File: config.mk
export PLATFORM = asap7
export DESIGN_NAME = road_speed_scheduler
export DESIGN_NICKNAME = d
export VERILOG_FILES = /design/src/rtl/road_speed_scheduler.sv
export SDC_FILE = /design/constraint.sdc
export NUM_CORES = 1
export LEC_CHECK = 0
export BUFFER_PORTS_ARGS = -buffer_cell BUFx2_ASAP7_75t_R
export CAP_MARGIN = 10
export CORE_MARGIN = 2
export CORE_UTILIZATION = 56
export CORNER = BC
export CTS_CLUSTER_SIZE = 40
export DETAILED_ROUTE_END_ITERATION = 10
export MAX_ROUTING_LAYER = M5
export PLACE_DENSITY = 0.88
export RECOVER_POWER = 25
export SYNTH_ARGS = -nofsm -noshare
export SYNTH_HDL_FRONTEND = slang
export SYNTH_SLANG_ARGS = --single-unit
File: constraint.sdc
# times in ps, capacitances in fF
create_clock -name clk -period 340 [get_ports clk]
set_clock_uncertainty 15 [all_clocks]
set_input_delay 51 -clock clk [delete_from_list [all_inputs] [get_ports clk]]
set_output_delay 51 -clock clk [all_outputs]
set_load 3 [all_outputs]
File: src/rtl/road_speed_scheduler.sv
// ============================================================================
// Module   : road_speed_scheduler
// Purpose  : Per-frame player speed / road scroll controller for Road Fighter.
//            Samples keys and collision events once per video frame. It
//            produces the signed player speed, the scroll offset and the
//            crash-recovery sequencing that all movers share.
// Options  : ROAD_SPEED_TURBO_EN adds a turbo_key input. The turbo key gives
//            a doubled accelerate step and a raised speed ceiling.
// Revision : 1.0 - initial release
// ============================================================================
`default_nettype none

module road_speed_scheduler #(
  parameter int MAX_SPEED    = 400,
  parameter int ACCEL_STEP   = 4,
  parameter int BRAKE_STEP   = 12,
  parameter int DRAG_STEP    = 1,
  parameter int CRASH_RECOIL = 64,
  parameter int SPIN_FRAMES  = 60,
  parameter int FRAC_BITS    = 6
) (
  input  logic               clk,
  input  logic               resetN,
  input  logic               startOfFrame,
  input  logic               game_enable,
  input  logic               accel_key,
  input  logic               brake_key,
  input  logic               crash,
`ifdef ROAD_SPEED_TURBO_EN
  input  logic               turbo_key,
`endif
  output logic signed [10:0] speed,
  output logic        [10:0] road_offset,
  output logic               crash_active,
  output logic               frame_tick
);

  localparam int c_acc_w = 11 + FRAC_BITS;
  localparam int c_cnt_w = (SPIN_FRAMES > 1) ? $clog2(SPIN_FRAMES) : 1;

  localparam logic signed [11:0] c_zero   = '0;
  localparam logic signed [11:0] c_max    = 12'(MAX_SPEED);
  localparam logic signed [11:0] c_accel  = 12'(ACCEL_STEP);
  localparam logic signed [11:0] c_brake  = 12'(BRAKE_STEP);
  localparam logic signed [11:0] c_drag   = 12'(DRAG_STEP);
  localparam logic signed [11:0] c_recoil = 12'(CRASH_RECOIL);
`ifdef ROAD_SPEED_TURBO_EN
  localparam logic signed [11:0] c_tmax   = 12'(MAX_SPEED + MAX_SPEED / 4);
  localparam logic signed [11:0] c_taccel = 12'(2 * ACCEL_STEP);
`endif
  localparam logic [c_cnt_w-1:0] c_spin_init = c_cnt_w'(SPIN_FRAMES - 1);
  localparam logic [c_cnt_w-1:0] c_cnt_one   = c_cnt_w'(1);

  typedef enum logic [1:0] {
    ST_IDLE  = 2'd0,
    ST_DRIVE = 2'd1,
    ST_CRASH = 2'd2
  } state_t;

  state_t                   r_state, w_state_nxt;
  logic signed [10:0]       r_speed, w_speed_nxt;
  logic        [c_cnt_w-1:0] r_cnt, w_cnt_nxt;
  logic        [c_acc_w-1:0] r_acc, w_acc_nxt;
  logic                     r_pend, r_crash_act, r_tick;
  logic signed [11:0]       w_sp12, w_tmp;
  logic                     w_crash;

  assign w_sp12  = {r_speed[10], r_speed};
  // A crash pulse coincident with the frame strobe counts for that frame.
  assign w_crash = r_pend | crash;
  // The added term is the speed after this frame's update; it is zero in IDLE.
  assign w_acc_nxt = r_acc + {{(c_acc_w-11){w_speed_nxt[10]}}, w_speed_nxt};

  // Latch crash events between frames; discard them while already spinning.
  always_ff @(posedge clk or negedge resetN) begin
    if (!resetN) begin
      r_pend <= 1'b0;
    end else if (startOfFrame) begin
      r_pend <= 1'b0;
    end else if (crash && (r_state != ST_CRASH)) begin
      r_pend <= 1'b1;
    end
  end

  // Frame-rate state, speed, spin timer and scroll registers.
  always_ff @(posedge clk or negedge resetN) begin
    if (!resetN) begin
      r_state     <= ST_IDLE;
      r_speed     <= '0;
      r_cnt       <= '0;
      r_acc       <= '0;
      r_crash_act <= 1'b0;
      r_tick      <= 1'b0;
    end else begin
      r_tick <= startOfFrame;
      if (startOfFrame) begin
        r_state     <= w_state_nxt;
        r_speed     <= w_speed_nxt;
        r_cnt       <= w_cnt_nxt;
        r_acc       <= w_acc_nxt;
        r_crash_act <= (w_state_nxt == ST_CRASH);
      end
    end
  end

  // Next-state and next-speed rules evaluated for the coming frame.
  always_comb begin
    w_state_nxt = r_state;
    w_speed_nxt = r_speed;
    w_cnt_nxt   = r_cnt;
    w_tmp       = w_sp12;
    if (!game_enable) begin
      w_state_nxt = ST_IDLE;
      w_speed_nxt = '0;
      w_cnt_nxt   = '0;
    end else begin
      case (r_state)
        ST_IDLE: begin
          w_speed_nxt = '0;
          if (accel_key) begin
            w_tmp = c_accel;
            if (w_tmp > c_max) w_tmp = c_max;
            w_speed_nxt = w_tmp[10:0];
            w_state_nxt = ST_DRIVE;
          end
        end
        ST_DRIVE: begin
          if (w_crash) begin
            w_tmp       = c_zero - c_recoil;
            w_speed_nxt = w_tmp[10:0];
            w_cnt_nxt   = c_spin_init;
            w_state_nxt = ST_CRASH;
          end else begin
            if (brake_key) begin
              w_tmp = w_sp12 - c_brake;
              if (w_tmp < c_zero) w_tmp = c_zero;
`ifdef ROAD_SPEED_TURBO_EN
            end else if (accel_key && turbo_key) begin
              w_tmp = w_sp12 + c_taccel;
              if (w_tmp > c_tmax) w_tmp = c_tmax;
            end else if (w_sp12 > c_max) begin
              // Turbo released: bleed off the excess toward the normal ceiling.
              w_tmp = w_sp12 - c_drag;
              if (w_tmp < c_max) w_tmp = c_max;
`endif
            end else if (accel_key) begin
              w_tmp = w_sp12 + c_accel;
              if (w_tmp > c_max) w_tmp = c_max;
            end else begin
              w_tmp = w_sp12 - c_drag;
              if (w_tmp < c_zero) w_tmp = c_zero;
            end
            w_speed_nxt = w_tmp[10:0];
            if ((w_tmp == c_zero) && !accel_key) w_state_nxt = ST_IDLE;
          end
        end
        ST_CRASH: begin
          if (r_cnt == '0) begin
            w_speed_nxt = '0;
            w_state_nxt = ST_IDLE;
          end else begin
            w_cnt_nxt = r_cnt - c_cnt_one;
            if (w_sp12 < c_zero) begin
              w_tmp = w_sp12 + c_drag;
              if (w_tmp > c_zero) w_tmp = c_zero;
            end else if (w_sp12 > c_zero) begin
              w_tmp = w_sp12 - c_drag;
              if (w_tmp < c_zero) w_tmp = c_zero;
            end
            w_speed_nxt = w_tmp[10:0];
          end
        end
        default: begin
          w_state_nxt = ST_IDLE;
          w_speed_nxt = '0;
          w_cnt_nxt   = '0;
        end
      endcase
    end
  end

  assign speed        = r_speed;
  assign road_offset  = r_acc[c_acc_w-1:FRAC_BITS];
  assign crash_active = r_crash_act;
  assign frame_tick   = r_tick;

endmodule

`default_nettype wire

File: asap7_excerpts/config.mk
# From asap7/config.mk (excerpt)
# A value set with ?= is a default, which the design's own settings replace.
export DONT_USE_CELLS          = *x1p*_ASAP7* *xp*_ASAP7*
export DONT_USE_CELLS          += SDF* ICG*
export IO_PLACER_H             ?= M4
export IO_PLACER_V             ?= M5
export PLACE_DENSITY ?= 0.60
export MIN_ROUTING_LAYER       ?= M2
export MIN_CLK_ROUTING_LAYER   ?= M4
export MAX_ROUTING_LAYER       ?= M7
File: asap7_excerpts/tech.lef
# From asap7/lef/asap7_tech_1x_201209.lef (excerpt)
LAYER M2
  TYPE ROUTING ;
  DIRECTION HORIZONTAL ;
  WIDTH 0.018 ;
  PITCH 0.045 0.036 ;
END M2
LAYER M3
  TYPE ROUTING ;
  DIRECTION VERTICAL ;
  PITCH 0.036 ;
  WIDTH 0.018 ;
END M3
LAYER M4
  TYPE ROUTING ;
  DIRECTION HORIZONTAL ;
  PITCH 0.048 ;
  WIDTH 0.024 ;
END M4
LAYER M5
  TYPE ROUTING ;
  DIRECTION VERTICAL ;
  PITCH 0.048 ;
  WIDTH 0.024 ;
END M5
LAYER M6
  TYPE ROUTING ;
  DIRECTION HORIZONTAL ;
  PITCH 0.064 ;
  WIDTH 0.032 ;
END M6
LAYER M7
  TYPE ROUTING ;
  DIRECTION VERTICAL ;
  PITCH 0.064 ;
  WIDTH 0.032 ;
  TYPE ROUTING ;
  DIRECTION VERTICAL ;
END M7
# From asap7/lef/asap7sc7p5t_28_R_1x_220121a.lef (excerpt)
SITE asap7sc7p5t
  CLASS CORE ;
  SIZE 0.054 BY 0.270 ;
END asap7sc7p5t
File: asap7_excerpts/setRC.tcl
# From asap7/setRC.tcl (excerpt)
# kohm/um and fF/um, for estimates until the routed wires are extracted.
set_layer_rc -layer M2 -resistance 4.62311E-02 -capacitance 1.84542E-01
set_layer_rc -layer M3 -resistance 3.63251E-02 -capacitance 1.53955E-01
set_layer_rc -layer M4 -resistance 2.03083E-02 -capacitance 1.89434E-01
set_layer_rc -layer M5 -resistance 1.93005E-02 -capacitance 1.71593E-01
set_layer_rc -layer M6 -resistance 1.18619E-02 -capacitance 1.76146E-01
set_layer_rc -layer M7 -resistance 1.25311E-02 -capacitance 1.47030E-01
set_wire_rc -signal -resistance 3.23151E-02 -capacitance 1.73323E-01
set_wire_rc -clock -resistance 5.13971E-02 -capacitance 1.44549E-01
File: asap7_excerpts/cells.lib
/* Excerpt of the cell library that the flow read, with its values unchanged. It holds, for a
   selection of cell families, the type with the most instances after synthesis of the first run.
   Some cells of the worst setup path after layout of the first run are included. Delay tables are
   given for some arcs of that path, cut to the rows and columns near its slews and loads. Further
   tables are examples, with their first few index points only. Units and nominal conditions, the
   same in each file, are given once. Other cells, attributes and tables are omitted. */
/* asap7/lib/NLDM/asap7sc7p5t_AO_RVT_FF_nldm_211120.lib.gz */
library (asap7sc7p5t_AO_RVT_FF_nldm_211120) {
  delay_model : table_lookup;
  capacitive_load_unit (1,ff);
  leakage_power_unit : "1pW";
  time_unit : "1ps";
  voltage_unit : "1V";
  nom_temperature : 0;
  nom_voltage : 0.77;
  operating_conditions (PVT_0P77V_0C) {
    process : 1;
    temperature : 0;
    voltage : 0.77;
  }
  power_lut_template (power_template_7x7_x1) {
    variable_1 : input_transition_time;
    variable_2 : total_output_net_capacitance;
  }
  cell (AO21x1_ASAP7_75t_R) {
    area : 0.08748;
    leakage_power () {
      value : 82.0151;
    }
    pin (Y) {
      direction : output;
      function : "(A1 * A2) + (B)";
      internal_power () {
        related_pin : "B";
        when : "(!A1 * !A2)";
        rise_power (power_template_7x7_x1) {
          index_1 ("5, 10, 20");
          index_2 ("0.72, 1.44, 2.88");
          values ( \
            "0.124563, 0.130423, 0.135505", \
            "0.118582, 0.123404, 0.128664", \
            "0.11508, 0.119451, 0.125006" \
          );
        }
      }
    }
    pin (A1) {
      direction : input;
      capacitance : 0.620008;
    }
    pin (A2) {
      direction : input;
      capacitance : 0.634173;
    }
    pin (B) {
      direction : input;
      capacitance : 0.634463;
    }
  }
}
/* asap7/lib/NLDM/asap7sc7p5t_INVBUF_RVT_FF_nldm_220122.lib.gz */
library (asap7sc7p5t_INVBUF_RVT_FF_nldm_211120) {
  lu_table_template (delay_template_7x7_x1) {
    variable_1 : input_net_transition;
    variable_2 : total_output_net_capacitance;
  }
  cell (BUFx2_ASAP7_75t_R) {
    area : 0.0729;
    leakage_power () {
      value : 86.9786;
    }
    pin (Y) {
      direction : output;
      function : "A";
    }
    pin (A) {
      direction : input;
      capacitance : 0.577042;
    }
  }
  cell (BUFx3_ASAP7_75t_R) {
    area : 0.08748;
    pin (Y) {
      direction : output;
      function : "A";
      timing () {
        related_pin : "A";
        timing_sense : positive_unate;
        timing_type : combinational;
        cell_fall (delay_template_7x7_x1) {
          index_1 ("10, 20, 40");
          index_2 ("1.44, 2.88, 5.76");
          values ( \
            "13.7892, 15.4008, 18.1104", \
            "16.8735, 18.4813, 21.196", \
            "21.4569, 23.1935, 26.0286" \
          );
        }
      }
    }
    pin (A) {
      direction : input;
      capacitance : 0.693513;
    }
  }
  cell (INVx1_ASAP7_75t_R) {
    area : 0.04374;
    leakage_power () {
      value : 32.6162;
    }
    pin (Y) {
      direction : output;
      function : "!A";
    }
    pin (A) {
      direction : input;
      capacitance : 0.683716;
    }
  }
}
/* asap7/lib/NLDM/asap7sc7p5t_SIMPLE_RVT_FF_nldm_211120.lib.gz */
library (asap7sc7p5t_SIMPLE_RVT_FF_nldm_250407) {
  lu_table_template (delay_template_7x7) {
    variable_1 : input_net_transition;
    variable_2 : total_output_net_capacitance;
  }
  cell (AND5x2_ASAP7_75t_R) {
    area : 0.2916;
    pin (Y) {
      direction : output;
      function : "(A * B * C * D * E)";
      timing () {
        related_pin : "A";
        timing_sense : positive_unate;
        timing_type : combinational;
        cell_fall (delay_template_7x7) {
          index_1 ("5, 10");
          index_2 ("5.76, 11.52, 23.04");
          values ( \
            "20.2504, 27.1943, 40.6507", \
            "21.9576, 28.9033, 42.3754" \
          );
        }
      }
    }
    pin (A) {
      direction : input;
      capacitance : 1.08663;
    }
    pin (B) {
      direction : input;
      capacitance : 1.0386;
    }
    pin (C) {
      direction : input;
      capacitance : 1.07039;
    }
    pin (D) {
      direction : input;
      capacitance : 1.03709;
    }
    pin (E) {
      direction : input;
      capacitance : 1.02537;
    }
  }
  cell (NAND2x1_ASAP7_75t_R) {
    area : 0.08748;
    cell_leakage_power : 73.0228;
    leakage_power () {
      value : 73.0228;
    }
    pin (Y) {
      direction : output;
      function : "(!A) + (!B)";
    }
    pin (A) {
      direction : input;
      capacitance : 1.07898;
    }
    pin (B) {
      direction : input;
      capacitance : 1.08055;
    }
  }
  cell (OR3x1_ASAP7_75t_R) {
    area : 0.08748;
    pin (Y) {
      direction : output;
      function : "(A) + (B) + (C)";
      timing () {
        related_pin : "A";
        timing_sense : positive_unate;
        timing_type : combinational;
        cell_fall (delay_template_7x7) {
          index_1 ("5, 10");
          index_2 ("0.72, 1.44, 2.88");
          values ( \
            "17.9991, 20.5635, 24.8166", \
            "19.2306, 21.7854, 26.045" \
          );
        }
      }
    }
    pin (A) {
      direction : input;
      capacitance : 0.653695;
    }
    pin (B) {
      direction : input;
      capacitance : 0.613187;
    }
    pin (C) {
      direction : input;
      capacitance : 0.646268;
    }
  }
  cell (XNOR2x2_ASAP7_75t_R) {
    area : 0.16038;
    pin (Y) {
      direction : output;
      function : "(A * B) + (!A * !B)";
      timing () {
        related_pin : "B";
        timing_sense : non_unate;
        timing_type : combinational;
        cell_rise (delay_template_7x7) {
          index_1 ("5, 10");
          index_2 ("1.44, 2.88");
          values ( \
            "20.2804, 22.5535", \
            "21.748, 24.0141" \
          );
        }
      }
    }
    pin (A) {
      direction : input;
      capacitance : 1.08224;
    }
    pin (B) {
      direction : input;
      capacitance : 1.01434;
    }
  }
}
/* asap7/lib/NLDM/asap7sc7p5t_SEQ_RVT_FF_nldm_220123.lib */
library (asap7sc7p5t_SEQ_RVT_FF_nldm_220123) {
  power_lut_template (passive_power_template_7x1) {
    variable_1 : input_transition_time;
  }
  cell (DFFASRHQNx1_ASAP7_75t_R) {
    area : 0.37908;
    leakage_power () {
      value : 190.671;
    }
    pin (QN) {
      direction : output;
      function : "IQN";
    }
    pin (CLK) {
      direction : input;
      capacitance : 0.503152;
      internal_power () {
        when : "(!D * !RESETN * !SETN * !QN)";
        rise_power (passive_power_template_7x1) {
          index_1 ("5, 10");
          values ( \
            "0.3345, 0.32966" \
          );
        }
      }
    }
    pin (D) {
      direction : input;
      capacitance : 0.623429;
    }
    pin (RESETN) {
      direction : input;
      capacitance : 0.802909;
    }
    pin (SETN) {
      direction : input;
      capacitance : 1.16446;
    }
    ff (IQN,IQNN) {
      clear : "!SETN";
      clocked_on : "CLK";
      next_state : "!D";
      preset : "!RESETN";
    }
  }
}
=== Cells and area after synthesis of the first run, for the excerpt's cell types ===
{| class="wikitable"
|+ Cells by type
! cell type !! count !! area (um2)
|-
| AO21x1 || 48 || 4.199
|-
| BUFx2 || 39 || 2.843
|-
| DFFASRHQNx1 || 38 || 14.405
|-
| INVx1 || 38 || 1.662
|-
| NAND2x1 || 34 || 2.974
|-
| XNOR2x2 || 26 || 4.170
|-
| OR3x1 || 26 || 2.274
|-
| BUFx3 || 4 || 0.350
|-
| AND5x2 || 2 || 0.583
|-
| other types (37) || 301 || 36.100
|-
| total || 556 || 69.561
|}

=== Worst setup path after layout of the first run, arc by arc ===
Extracted parasitics: loads include the wires, and delays are computed at the effective capacitance, not at the whole load.

* Kind: flip-flop to flip-flop
* Launch clock arrival: 44.2 ps

{| class="wikitable"
|+ Arc by arc
! cell type !! arc !! transitions !! input wire delay (ps) !! input transition (ps) !! load (fF) !! arc delay (ps)
|-
| DFFASRHQNx1 || CLK -> QN || rise -> fall || 0.0 || 19.6 || 4.10 || 54.7
|-
| BUFx3 || A -> Y || fall -> fall || 0.8 || 34.6 || 1.62 || 20.3
|-
| AND5x2 || A -> Y || fall -> fall || 0.3 || 7.3 || 4.93 || 19.9
|-
| BUFx6f || A -> Y || fall -> fall || 0.3 || 17.2 || 5.42 || 16.7
|-
| AO21x1 || A2 -> Y || fall -> fall || 0.9 || 9.1 || 1.01 || 15.5
|-
| OR5x1 || E -> Y || fall -> fall || 0.1 || 8.7 || 2.55 || 39.2
|-
| AO31x2 || A3 -> Y || fall -> fall || 0.1 || 21.4 || 3.30 || 21.2
|-
| AND2x4 || A -> Y || fall -> fall || 0.4 || 12.0 || 3.08 || 16.6
|-
| XNOR2x1 || B -> Y || fall -> fall || 0.7 || 8.0 || 2.92 || 18.7
|-
| BUFx3 || A -> Y || fall -> fall || 0.3 || 21.5 || 2.04 || 17.9
|-
| OR3x1 || A -> Y || fall -> fall || 0.1 || 7.3 || 1.32 || 20.6
|-
| OAI21x1 || A1 -> Y || fall -> rise || 0.1 || 11.7 || 4.87 || 19.9
|-
| AO21x2 || A1 -> Y || rise -> rise || 1.2 || 37.1 || 1.82 || 20.5
|-
| XNOR2x2 || B -> Y || rise -> fall || 0.1 || 10.1 || 0.69 || 24.4
|-
| AND2x2 || B -> Y || fall -> fall || 0.1 || 6.6 || 1.02 || 13.8
|-
| XNOR2x2 || B -> Y || fall -> rise || 0.1 || 7.1 || 0.69 || 19.7
|}

* Data arrival time: 409.3 ps
* Required time: 356.3 ps
* Setup slack: -53.1 ps

==> results_dict.tcl, run 1 <==
set metrics [dict create \
    wl_m4_um 250 \
    start_util_pct 58.2 \
    clock_latency_ps 44 \
    crit_slowest_cell "DFFASRHQNx1" \
    postLayoutCellArea_um2 87.2 \
    path_cells "BUFx3 -> AND5x2 -> BUFx6f -> AO21x1 -> OR5x1 -> AO31x2 -> AND2x4 -> XNOR2x1 -> BUFx3 -> OR3x1 -> OAI21x1 -> AO21x2 -> XNOR2x2 -> AND2x2 -> XNOR2x2" \
    nNetsFinal 747 \
    area_delta_synth_final_pct 25.4 \
    instances_no_fill 821 \
    dpl_worst_slack_ps -46.2 \
    nFillCells 526 \
    viasPerCell 7.92 \
    io_buffers 30 \
    layout-drive-gt1-share_pct 47.1 \
    top_layer_used "M5" \
    ys_seq_area_share_pct 20.7 \
    setup_viol 15 \
    reg2reg_to "r_acc[8]$_DFFE_PN0P_" \
    dp.cells 787 \
    clock.fmax_mhz 2540 \
    cp.arrival_ps 409 \
    cap_violations 0 \
    synthTopCellsByCount "AO21x1, BUFx2, DFFASRHQNx1, INVx1, NAND2x1" \
    die_x_um 15.1 \
    m3_length_um 1040 \
    ys_ff_latch 38 \
    worst_setup_path_start_kind "flop" \
    synth_area_um2 69.6 \
    yosysWarnings 1 \
    wl_per_cell_um 2.34 \
    ir_worst_vdd_mv 9.07 \
    p_comb_share_pct 64.2 \
    cts_sinks 38 \
    cts_tree "done" \
    worst_pin_slew_ps 143 \
    grt_setup_unrepaired "true" \
    drt-m2-wl_um 570 \
    rows 40 \
    status "finished with violations" \
    h-tree-depth 2 \
    drc 0 \
    slew_violations 0 \
    relSlewSlack_pct 55.4 \
    seq_area_um2 14.4 \
    gr-usage-all-layers_pct 12.6 \
    tns_ps -571 \
    finalCritPeriodShare_pct 116 \
    ys_types 46 \
    yosysTopAreaCell "DFFASRHQNx1" \
    clkPwrFrac_pct 9.7 \
    synthCells 556 \
    dp_hpwl_um 1430 \
    path_class "reg2reg" \
    grt_max_degree 39 \
    power_switching_mw 0.495 \
    gp_congestion 0.706 \
    grt_pass1_vias 5859 \
    dr.pass1.iters 4 \
    clock_path_buffers 2 \
    clk_pin_slew_ps 20 \
    multi_input_area_um2 49.2 \
    cp_top_family "simple AND/OR/NAND/NOR gates" \
    synth.most_common_cell "AO21x1" \
    numCtsBuffers 5 \
    power.total_mw 1.13 \
    setup_ws_ps -53.1 \
    yosys-top-cells-area "DFFASRHQNx1, AO21x1, XNOR2x2, OA21x2, NAND2x1" \
    synthFlopType "DFFASRHQNx1" \
    whs_ps 11.4 \
    fp.dieH_um 15.1 \
    antennaDiodeCount 0 \
    grt_overflow 0 \
    crit_path_end_kind "flop" \
    drtIter0Drc 246 \
    p_seq_share_pct 26.1 \
    leakage_nw 61.0 \
    wl_um 1920 \
    async_reset_ff_share_pct 100 \
    dieArea_um2 229 \
    reg2reg_slack_ps -53 \
    cp_num_buf_inv 3 \
    cp.required_ps 356 \
    powerDensity_nw_per_um2 12900 \
    synth.top_cell.area_share_pct 20.7 \
    finalCriticalPeriod_ps 393 \
    violations "setup timing" \
    cts-root-buf "BUFx4" \
    ios 31 \
    hold_viol_final 0 \
    core_area_um2 120 \
    ff2ff_path_depth 15 \
    num_vias 6505 \
    ant_nets 0 \
    worstPathMaxFanout 5 \
    p_int_mw 0.633 \
    hp-class "in2async" \
    syn_avg_cell_area_um2 0.125 \
    critical-path-max-stage-delay_ps 55 \
    grt_first_pass_wirelength_um 2940 \
    fin_util_pct 73.0 \
    postPlaceCellArea_um2 83.8 \
    regToRegStartpoint "speed[3]$_DFFE_PN0P_" \
    power_switching_share_pct 43.8 \
]
==> cells in the final DEF (no fill, tap or decap), drive strengths merged, types with 5 or more instances in the layout <==
cell type / netlist / layout
DFFASRHQN: 38 / 38
OR4: 13 / 13
AO21: 48 / 48
AND5: 9 / 9
AND3: 27 / 27
AO32: 11 / 11
AND2: 34 / 34
OR3: 26 / 26
AND4: 14 / 14
OAI21: 15 / 15
OR5: 9 / 9
BUF: 51 / 196
XNOR2: 38 / 38
XOR2: 5 / 5
AOI22: 5 / 5
OR2: 10 / 10
OA21: 30 / 30
TIEHI: 1 / 38
NAND3: 9 / 9
AOI21: 15 / 15
NOR2: 20 / 20
AO211: 7 / 7
MAJ: 6 / 6
INV: 39 / 42
AOI211: 6 / 6
OA211: 12 / 12
NAND2: 34 / 34
==> worst register-to-register path: stages (launching register included) <==
cell,delay (ps)
DFFASRHQNx1,55
BUFx3,21
AND5x2,20
BUFx6f,17
AO21x1,16
OR5x1,39
AO31x2,21
AND2x4,17
XNOR2x1,19
BUFx3,18
OR3x1,21
OAI21x1,20
AO21x2,22
XNOR2x2,25
AND2x2,14
XNOR2x2,20
==> per-layer routing <==
| layer | global-route usage, % | vias to the layer above |
|---|---|---|
| M1 | - | 2318 |
| M2 | 20.0 | 3501 |
| M3 | 22.3 | 616 |
| M4 | 1.97 | 70 |
| M5 | 2.10 | 0 |
| M6 | - | 0 |
| M7 | - | - |
==> how the worst max path moves through the flow <==
stage / end / from / slack [ps] / cells after the start
5_1_grt: r_acc[9]$_DFFE_PN0P_ / speed[3]$_DFFE_PN0P_ / -56 / 15
4_1_cts: r_acc[9]$_DFFE_PN0P_ / speed[3]$_DFFE_PN0P_ / -42 / 14
6_report: r_acc[8]$_DFFE_PN0P_ / speed[3]$_DFFE_PN0P_ / -53 / 15
3_5_place_dp: r_acc[9]$_DFFE_PN0P_ / speed[3]$_DFFE_PN0P_ / -46 / 14
3_3_place_gp: r_acc[9]$_DFFE_PN0P_ / speed[3]$_DFFE_PN0P_ / -42 / 14
2_1_floorplan: r_acc[14]$_DFFE_PN0P_ / speed[2]$_DFFE_PN0P_ / -50 / 13
==> power by group through the flow <==
| stage | registers, mW | logic (mW) | clock network, mW |
|---|---|---|---|
| 6_report | 0.294 | 0.725 | 0.109 |
| 3_3_place_gp | 0.294 | 0.678 | 0 |
| 3_5_place_dp | 0.297 | 0.688 | 0 |
| 5_1_grt | 0.298 | 0.746 | 0.116 |
| 4_1_cts | 0.293 | 0.704 | 0.110 |
| 2_1_floorplan | 0.260 | 0.574 | 0 |
==> layout make-up <==
| type | instances | area share, % |
|---|---|---|
| clock buffers | 5 | 0.585 |
| clock inverters | 3 | 0.284 |
| inverters | 39 | 1.97 |
| multi-input cells | 427 | 56.4 |
| flip-flops and latches | 38 | 16.5 |
| well taps | 80 | 2.67 |
| tie cells | 38 | 1.91 |
| repair buffers | 191 | 19.7 |
==> state kept, by name, summed over array words and instances, names as in the netlist <==
signal / cells
r_acc: 17
speed: 11
r_cnt: 6
r_state: 2
frame_tick: 1
r_pend: 1
==> repair_timing <==
action | in CTS | in global routing
setup endpoints to repair | 14 | 15
gates resized for setup | 10 | 4
pin swaps | 25 | 22
setup buffers | 17 | 11
hold buffers | 0 | 0
==> cell families (layout without fill, tap and decap cells) <==
family                     count (synthesis)  after routing  synth area share, %
AOI/OAI and AO/OA                        172            172                 30.1
DFF                                       38             38                 20.7
xor gates and xnor gates                  43             43                 10.2
and+or+nand+nor                          206            206                 29.1
buffers and inverters                     90            238                 8.70
adders and majority gates                  6              6                 1.13
other                                      1             38               0.0629
Power figures use the tool's default switching activity.
==> inputs of run 2 (changes only) <==
--- a/config.mk
+++ b/config.mk
@@ -8,13 +8,15 @@
 export BUFFER_PORTS_ARGS = -buffer_cell BUFx2_ASAP7_75t_R
 export CAP_MARGIN = 10
 export CORE_MARGIN = 2
-export CORE_UTILIZATION = 56
+export CORE_UTILIZATION = 57
 export CORNER = BC
+export CTS_BUF_LIST = BUFx4_ASAP7_75t_R
 export CTS_CLUSTER_SIZE = 40
 export DETAILED_ROUTE_END_ITERATION = 10
 export MAX_ROUTING_LAYER = M5
-export PLACE_DENSITY = 0.88
-export RECOVER_POWER = 25
+export PLACE_DENSITY = 0.89
+export RECOVER_POWER = 100
+export SKIP_CTS_REPAIR_TIMING = 1
 export SYNTH_ARGS = -nofsm -noshare
 export SYNTH_HDL_FRONTEND = slang
 export SYNTH_SLANG_ARGS = --single-unit
==> run 2 against run 1 <==
The flow still finishes with violations (setup timing). Cell area decreased by 2.2%. Cell count decreased by 1.5%. Combinational power about the same. Clock-buffer cell count unchanged. Via count decreased by 2.5%. Wire length decreased by 4.1%. Fmax about the same. Critical endpoint unchanged.
==> results_dict.tcl, run 2 (synthesized netlist as in run 1, its figures left out) <==
set metrics [dict create \
    worstPathMaxFanout 8 \
    numCtsBuffers 5 \
    io_buffers 30 \
    wl_um 1850 \
    postPlaceCellArea_um2 83.5 \
    grt_max_degree 39 \
    instances_no_fill 809 \
    wl_m4_um 203 \
    relSlewSlack_pct 58.3 \
    regToRegStartpoint "speed[3]$_DFFE_PN0P_" \
    cp.arrival_ps 409 \
    clock.fmax_mhz 2540 \
    clock_latency_ps 44 \
    dp.cells 788 \
    ir_worst_vdd_mv 7.02 \
    leakage_nw 57.7 \
    ios 31 \
    antennaDiodeCount 0 \
    postLayoutCellArea_um2 85.3 \
    crit_top_cell "XNOR2x2" \
    grt_first_pass_wirelength_um 2820 \
    cp.required_ps 356 \
    crit_path_end_kind "flop" \
    m3_length_um 1020 \
    grt_overflow 0 \
    cp_top_family "simple AND/OR/NAND/NOR gates" \
    core_area_um2 118 \
    wl_per_cell_um 2.28 \
    cp_num_buf_inv 2 \
    violations "setup timing" \
    regMostFlops "r_acc" \
    final_cell_mix "BUFx3, AO21x1, BUFx2" \
    largest_reg_flops 17 \
    path_cells "BUFx3 -> OR3x1 -> XNOR2x2 -> OR5x1 -> AO31x2 -> AND2x4 -> XNOR2x1 -> BUFx3 -> OR3x1 -> OAI21x1 -> AO21x2 -> XNOR2x2 -> AND2x2 -> XNOR2x2" \
    final_common_cell "BUFx3" \
    critical-path-max-stage-delay_ps 56 \
    reg2reg_slack_ps -53 \
    cts-root-buf "BUFx4" \
    gr-usage-all-layers_pct 12.3 \
    nNetsFinal 735 \
    top_layer_used "M5" \
    slew_violations 0 \
    drc 0 \
    ant_nets 0 \
    power.total_mw 1.12 \
    setup_viol 14 \
    dp_hpwl_um 1460 \
    powerDensity_nw_per_um2 13100 \
    fp.dieH_um 15.0 \
    die_x_um 15.0 \
    layout-drive-gt1-share_pct 46.1 \
    cts_tree "done" \
    start_util_pct 58.8 \
    num_vias 6344 \
    rows 40 \
    viasPerCell 7.84 \
    finalCritPeriodShare_pct 116 \
    clock_path_buffers 2 \
    path_class "reg2reg" \
    drt-m2-wl_um 561 \
    area_delta_synth_final_pct 22.7 \
    hold_viol_final 0 \
    cap_violations 0 \
    grt_pass1_vias 5706 \
    finalCriticalPeriod_ps 393 \
    fin_util_pct 72.1 \
    worst_pin_slew_ps 133 \
    hp-class "in2async" \
    critical_path.startpoint "speed[3]$_DFFE_PN0P_" \
    crit_slowest_cell "DFFASRHQNx1" \
    dieArea_um2 226 \
    gp_congestion 0.678 \
    clk_pin_slew_ps 20 \
    dpl_worst_slack_ps -50.5 \
    dr.pass1.iters 3 \
    h-tree-depth 2 \
    grt_setup_unrepaired "true" \
    status "finished with violations" \
    setup_ws_ps -53.0 \
    cts_sinks 38 \
    drtIter0Drc 136 \
    worst_setup_path_start_kind "flop" \
]
run 2: through the flow:
| step | setup TNS, ps | hold WS [ps] |
|---|---|---|
| 5_1_grt | -653 | 14.0 |
| 3_5_place_dp | -477 | 24.7 |
| 6_report | -571 | 12.4 |
| 2_1_floorplan | -285 | 19.1 |
| 3_3_place_gp | -389 | 24.5 |
| 4_1_cts | -535 | 13.9 |
run 2: final timing paths:
kind                                              end  cells after the start
worst max-delay path             r_acc[8]$_DFFE_PN0P_                     14
worst min-delay path            r_acc[14]$_DFFE_PN0P_                      1
worst max register to register   r_acc[8]$_DFFE_PN0P_                     14
worst min register to register  r_acc[16]$_DFFE_PN0P_                      1
max in group asynchronous        speed[1]$_DFFE_PN0P_                      1
min in group clk                   r_pend$_DFFE_PN0P_                      3
run 2: layer usage:
layer,GRT usage [%],vias to the layer above
M7,-,-
M6,-,0
M5,2.40,0
M4,2.14,79
M3,22.1,508
M2,18.6,3453
M1,-,2304
run 2: layout make-up:
class	instances	area, um2
Clock inverter	3	0.248
Multi-Input combinational cell	428	49.3
Timing Repair Buffer	178	15.1
Tie cell	38	1.66
Inverter	39	1.72
Tap cell	80	2.33
Fill cell	566	33.1
Sequential cell	38	14.4
Clock buffer	5	0.510
run 2: where the power goes:
| group | internal (mW) | switching, mW | leakage, nW |
|---|---|---|---|
| logic | 0.376 | 0.346 | 52.9 |
| registers | 0.209 | 0.0768 | 4.29 |
| clock network | 0.0409 | 0.0663 | 0.560 |
| total | 0.626 | 0.489 | 57.7 |
==> inputs of run 3 (changes only) <==
--- a/config.mk
+++ b/config.mk
@@ -7,7 +7,6 @@
 export LEC_CHECK = 0
 export BUFFER_PORTS_ARGS = -buffer_cell BUFx2_ASAP7_75t_R
 export CAP_MARGIN = 10
-export CORE_MARGIN = 2
 export CORE_UTILIZATION = 57
 export CORNER = BC
 export CTS_BUF_LIST = BUFx4_ASAP7_75t_R
@@ -16,6 +15,7 @@
 export MAX_ROUTING_LAYER = M5
 export PLACE_DENSITY = 0.89
 export RECOVER_POWER = 100
+export REMOVE_ABC_BUFFERS = 1
 export SKIP_CTS_REPAIR_TIMING = 1
 export SYNTH_ARGS = -nofsm -noshare
 export SYNTH_HDL_FRONTEND = slang
==> run 3 against run 2 <==
The run still ends with setup timing unresolved. Sequential share of layout area is 0.56 points lower. Wire length is 2.0% higher. Die area decreased by 25%. Cell count is 3.5% higher. Cell area up 3.4%. Sequential power increased by 3%. Register-to-register slack worse by 3 ps. Total power is 1.5% higher. Non-clock buffer count up 29. Largest cell class unchanged.
==> results_dict.tcl, run 3 (synthesized netlist as in run 1, its figures left out) <==
set metrics [dict create \
    status "finished with violations" \
    violations "setup timing" \
    dpl_worst_slack_ps -49.6 \
    final_common_cell "BUFx3" \
    cts_sinks 38 \
    drtIter0Drc 125 \
    slew_violations 0 \
    finalCriticalPeriod_ps 396 \
    start_util_pct 58.5 \
    ios 31 \
    gp_congestion 0.678 \
    setup_ws_ps -56.3 \
    cts_tree "done" \
    area_delta_synth_final_pct 26.9 \
    p_comb_share_pct 64.2 \
    setup_viol 14 \
    grt_max_degree 39 \
    clock.fmax_mhz 2520 \
    h-tree-depth 2 \
    clk_pin_slew_ps 20 \
    antennaDiodeCount 0 \
    worstPathMaxFanout 6 \
    fin_util_pct 74.2 \
    worst_pin_slew_ps 134 \
    path_class "reg2reg" \
    num_vias 6475 \
    relSlewSlack_pct 58.2 \
    p_seq_share_pct 26.0 \
    io_buffers 30 \
    largest_reg_flops 17 \
    wl_per_cell_um 2.25 \
    ir_worst_vdd_mv 7.25 \
    grt_overflow 0 \
    powerDensity_nw_per_um2 12800 \
    nFillCells 511 \
    rows 40 \
    gr-usage-all-layers_pct 17.2 \
    grt_setup_unrepaired "true" \
    p_int_mw 0.634 \
    fp.dieH_um 13.0 \
    dieArea_um2 170 \
    grt_pass1_vias 5941 \
    cp.arrival_ps 411 \
    regMostFlops "r_acc" \
    whs_ps 8.60 \
    power_switching_share_pct 44.0 \
    crit_path_end_kind "flop" \
    hp-class "in2reg" \
    cp.required_ps 355 \
    postPlaceCellArea_um2 85.9 \
    leakage_nw 61.7 \
    viasPerCell 7.74 \
    grt_first_pass_wirelength_um 2840 \
    worst_setup_path_start_kind "flop" \
    numCtsBuffers 5 \
    finalCritPeriodShare_pct 117 \
    clock_latency_ps 45 \
    clkPwrFrac_pct 9.8 \
    clock_path_buffers 2 \
    dr.pass1.iters 4 \
    final_cell_mix "BUFx3, AO21x1, DFFASRHQNx1, TIEHIx1, BUFx2" \
    postLayoutCellArea_um2 88.2 \
    cap_violations 0 \
    wl_um 1880 \
    hold_viol_final 0 \
    nNetsFinal 763 \
    drc 0 \
    dp_hpwl_um 1450 \
    layout-drive-gt1-share_pct 48.3 \
    ff2ff_path_depth 15 \
    cts-root-buf "BUFx4" \
    die_x_um 13.0 \
    min_path_cells 1 \
    power_switching_mw 0.498 \
    ant_nets 0 \
    core_area_um2 119 \
]
-- run 3: critical path, cell delays in order, from the launching register on --
cell         delay (ps)
DFFASRHQNx1          58
BUFx3                22
AND3x4               21
AOI211x1             21
BUFx3                21
OA31x2               20
BUFx3                13
OAI21x1               9
AND4x1               14
OR4x1                33
OR5x1                32
OA211x2              32
AND2x4               17
XOR2x2               24
AND2x4               14
XNOR2x1              15
-- run 3: metrics by stage --
step                      power, mW  TNS, ps  cells
final                          1.13     -534    837
after global routing           1.16     -614    837
after CTS                      1.11     -511    819
after detailed placement      0.999     -456    811
after global placement        0.982     -375    811
after floorplan               0.777    -1128    542
-- run 3: worst paths after layout --
check / from / endpoint / slack [ps]
hold / removal: startOfFrame / frame_tick$_DFF_PN0_ / 9
setup reg to reg: speed[6]$_DFFE_PN0P_ / r_acc[9]$_DFFE_PN0P_ / -56
max in group asynchronous: resetN / r_acc[2]$_DFFE_PN0P_ / 271
min in group asynchronous: resetN / r_acc[14]$_DFFE_PN0P_ / 11
setup / recovery: speed[6]$_DFFE_PN0P_ / r_acc[9]$_DFFE_PN0P_ / -56
hold reg to reg: r_acc[16]$_DFFE_PN0P_ / r_acc[16]$_DFFE_PN0P_ / 25
-- run 3: power by group through the flow --
stage          Combinational (mW)  Sequential (mW)  Clock [mW]
2_1_floorplan               0.476            0.300           0
3_3_place_gp                0.687            0.295           0
3_5_place_dp                0.701            0.298           0
4_1_cts                     0.704            0.294       0.111
5_1_grt                     0.747            0.298       0.116
6_report                    0.727            0.295       0.111
-- run 3: cell type report --
cell class / instances / area, um2 / share of cell area (%)
multi-input combinational: 427 / 49.2 / 55.8
timing repair buffer: 207 / 18.1 / 20.6
sequential: 38 / 14.4 / 16.3
tap: 80 / 2.33 / 2.64
inverter: 39 / 1.74 / 1.97
tie: 38 / 1.66 / 1.88
clock buffer: 5 / 0.510 / 0.578
clock inverter: 3 / 0.248 / 0.281
-- run 3: per-layer routing --
layer	track usage, %	wire length, um	vias to the layer above
M1	-	-	2354
M2	27.4	560	3467
M3	30.1	1010	564
M4	1.98	228	90
M5	4.20	82	0
M6	-	0	0
M7	-	0	-
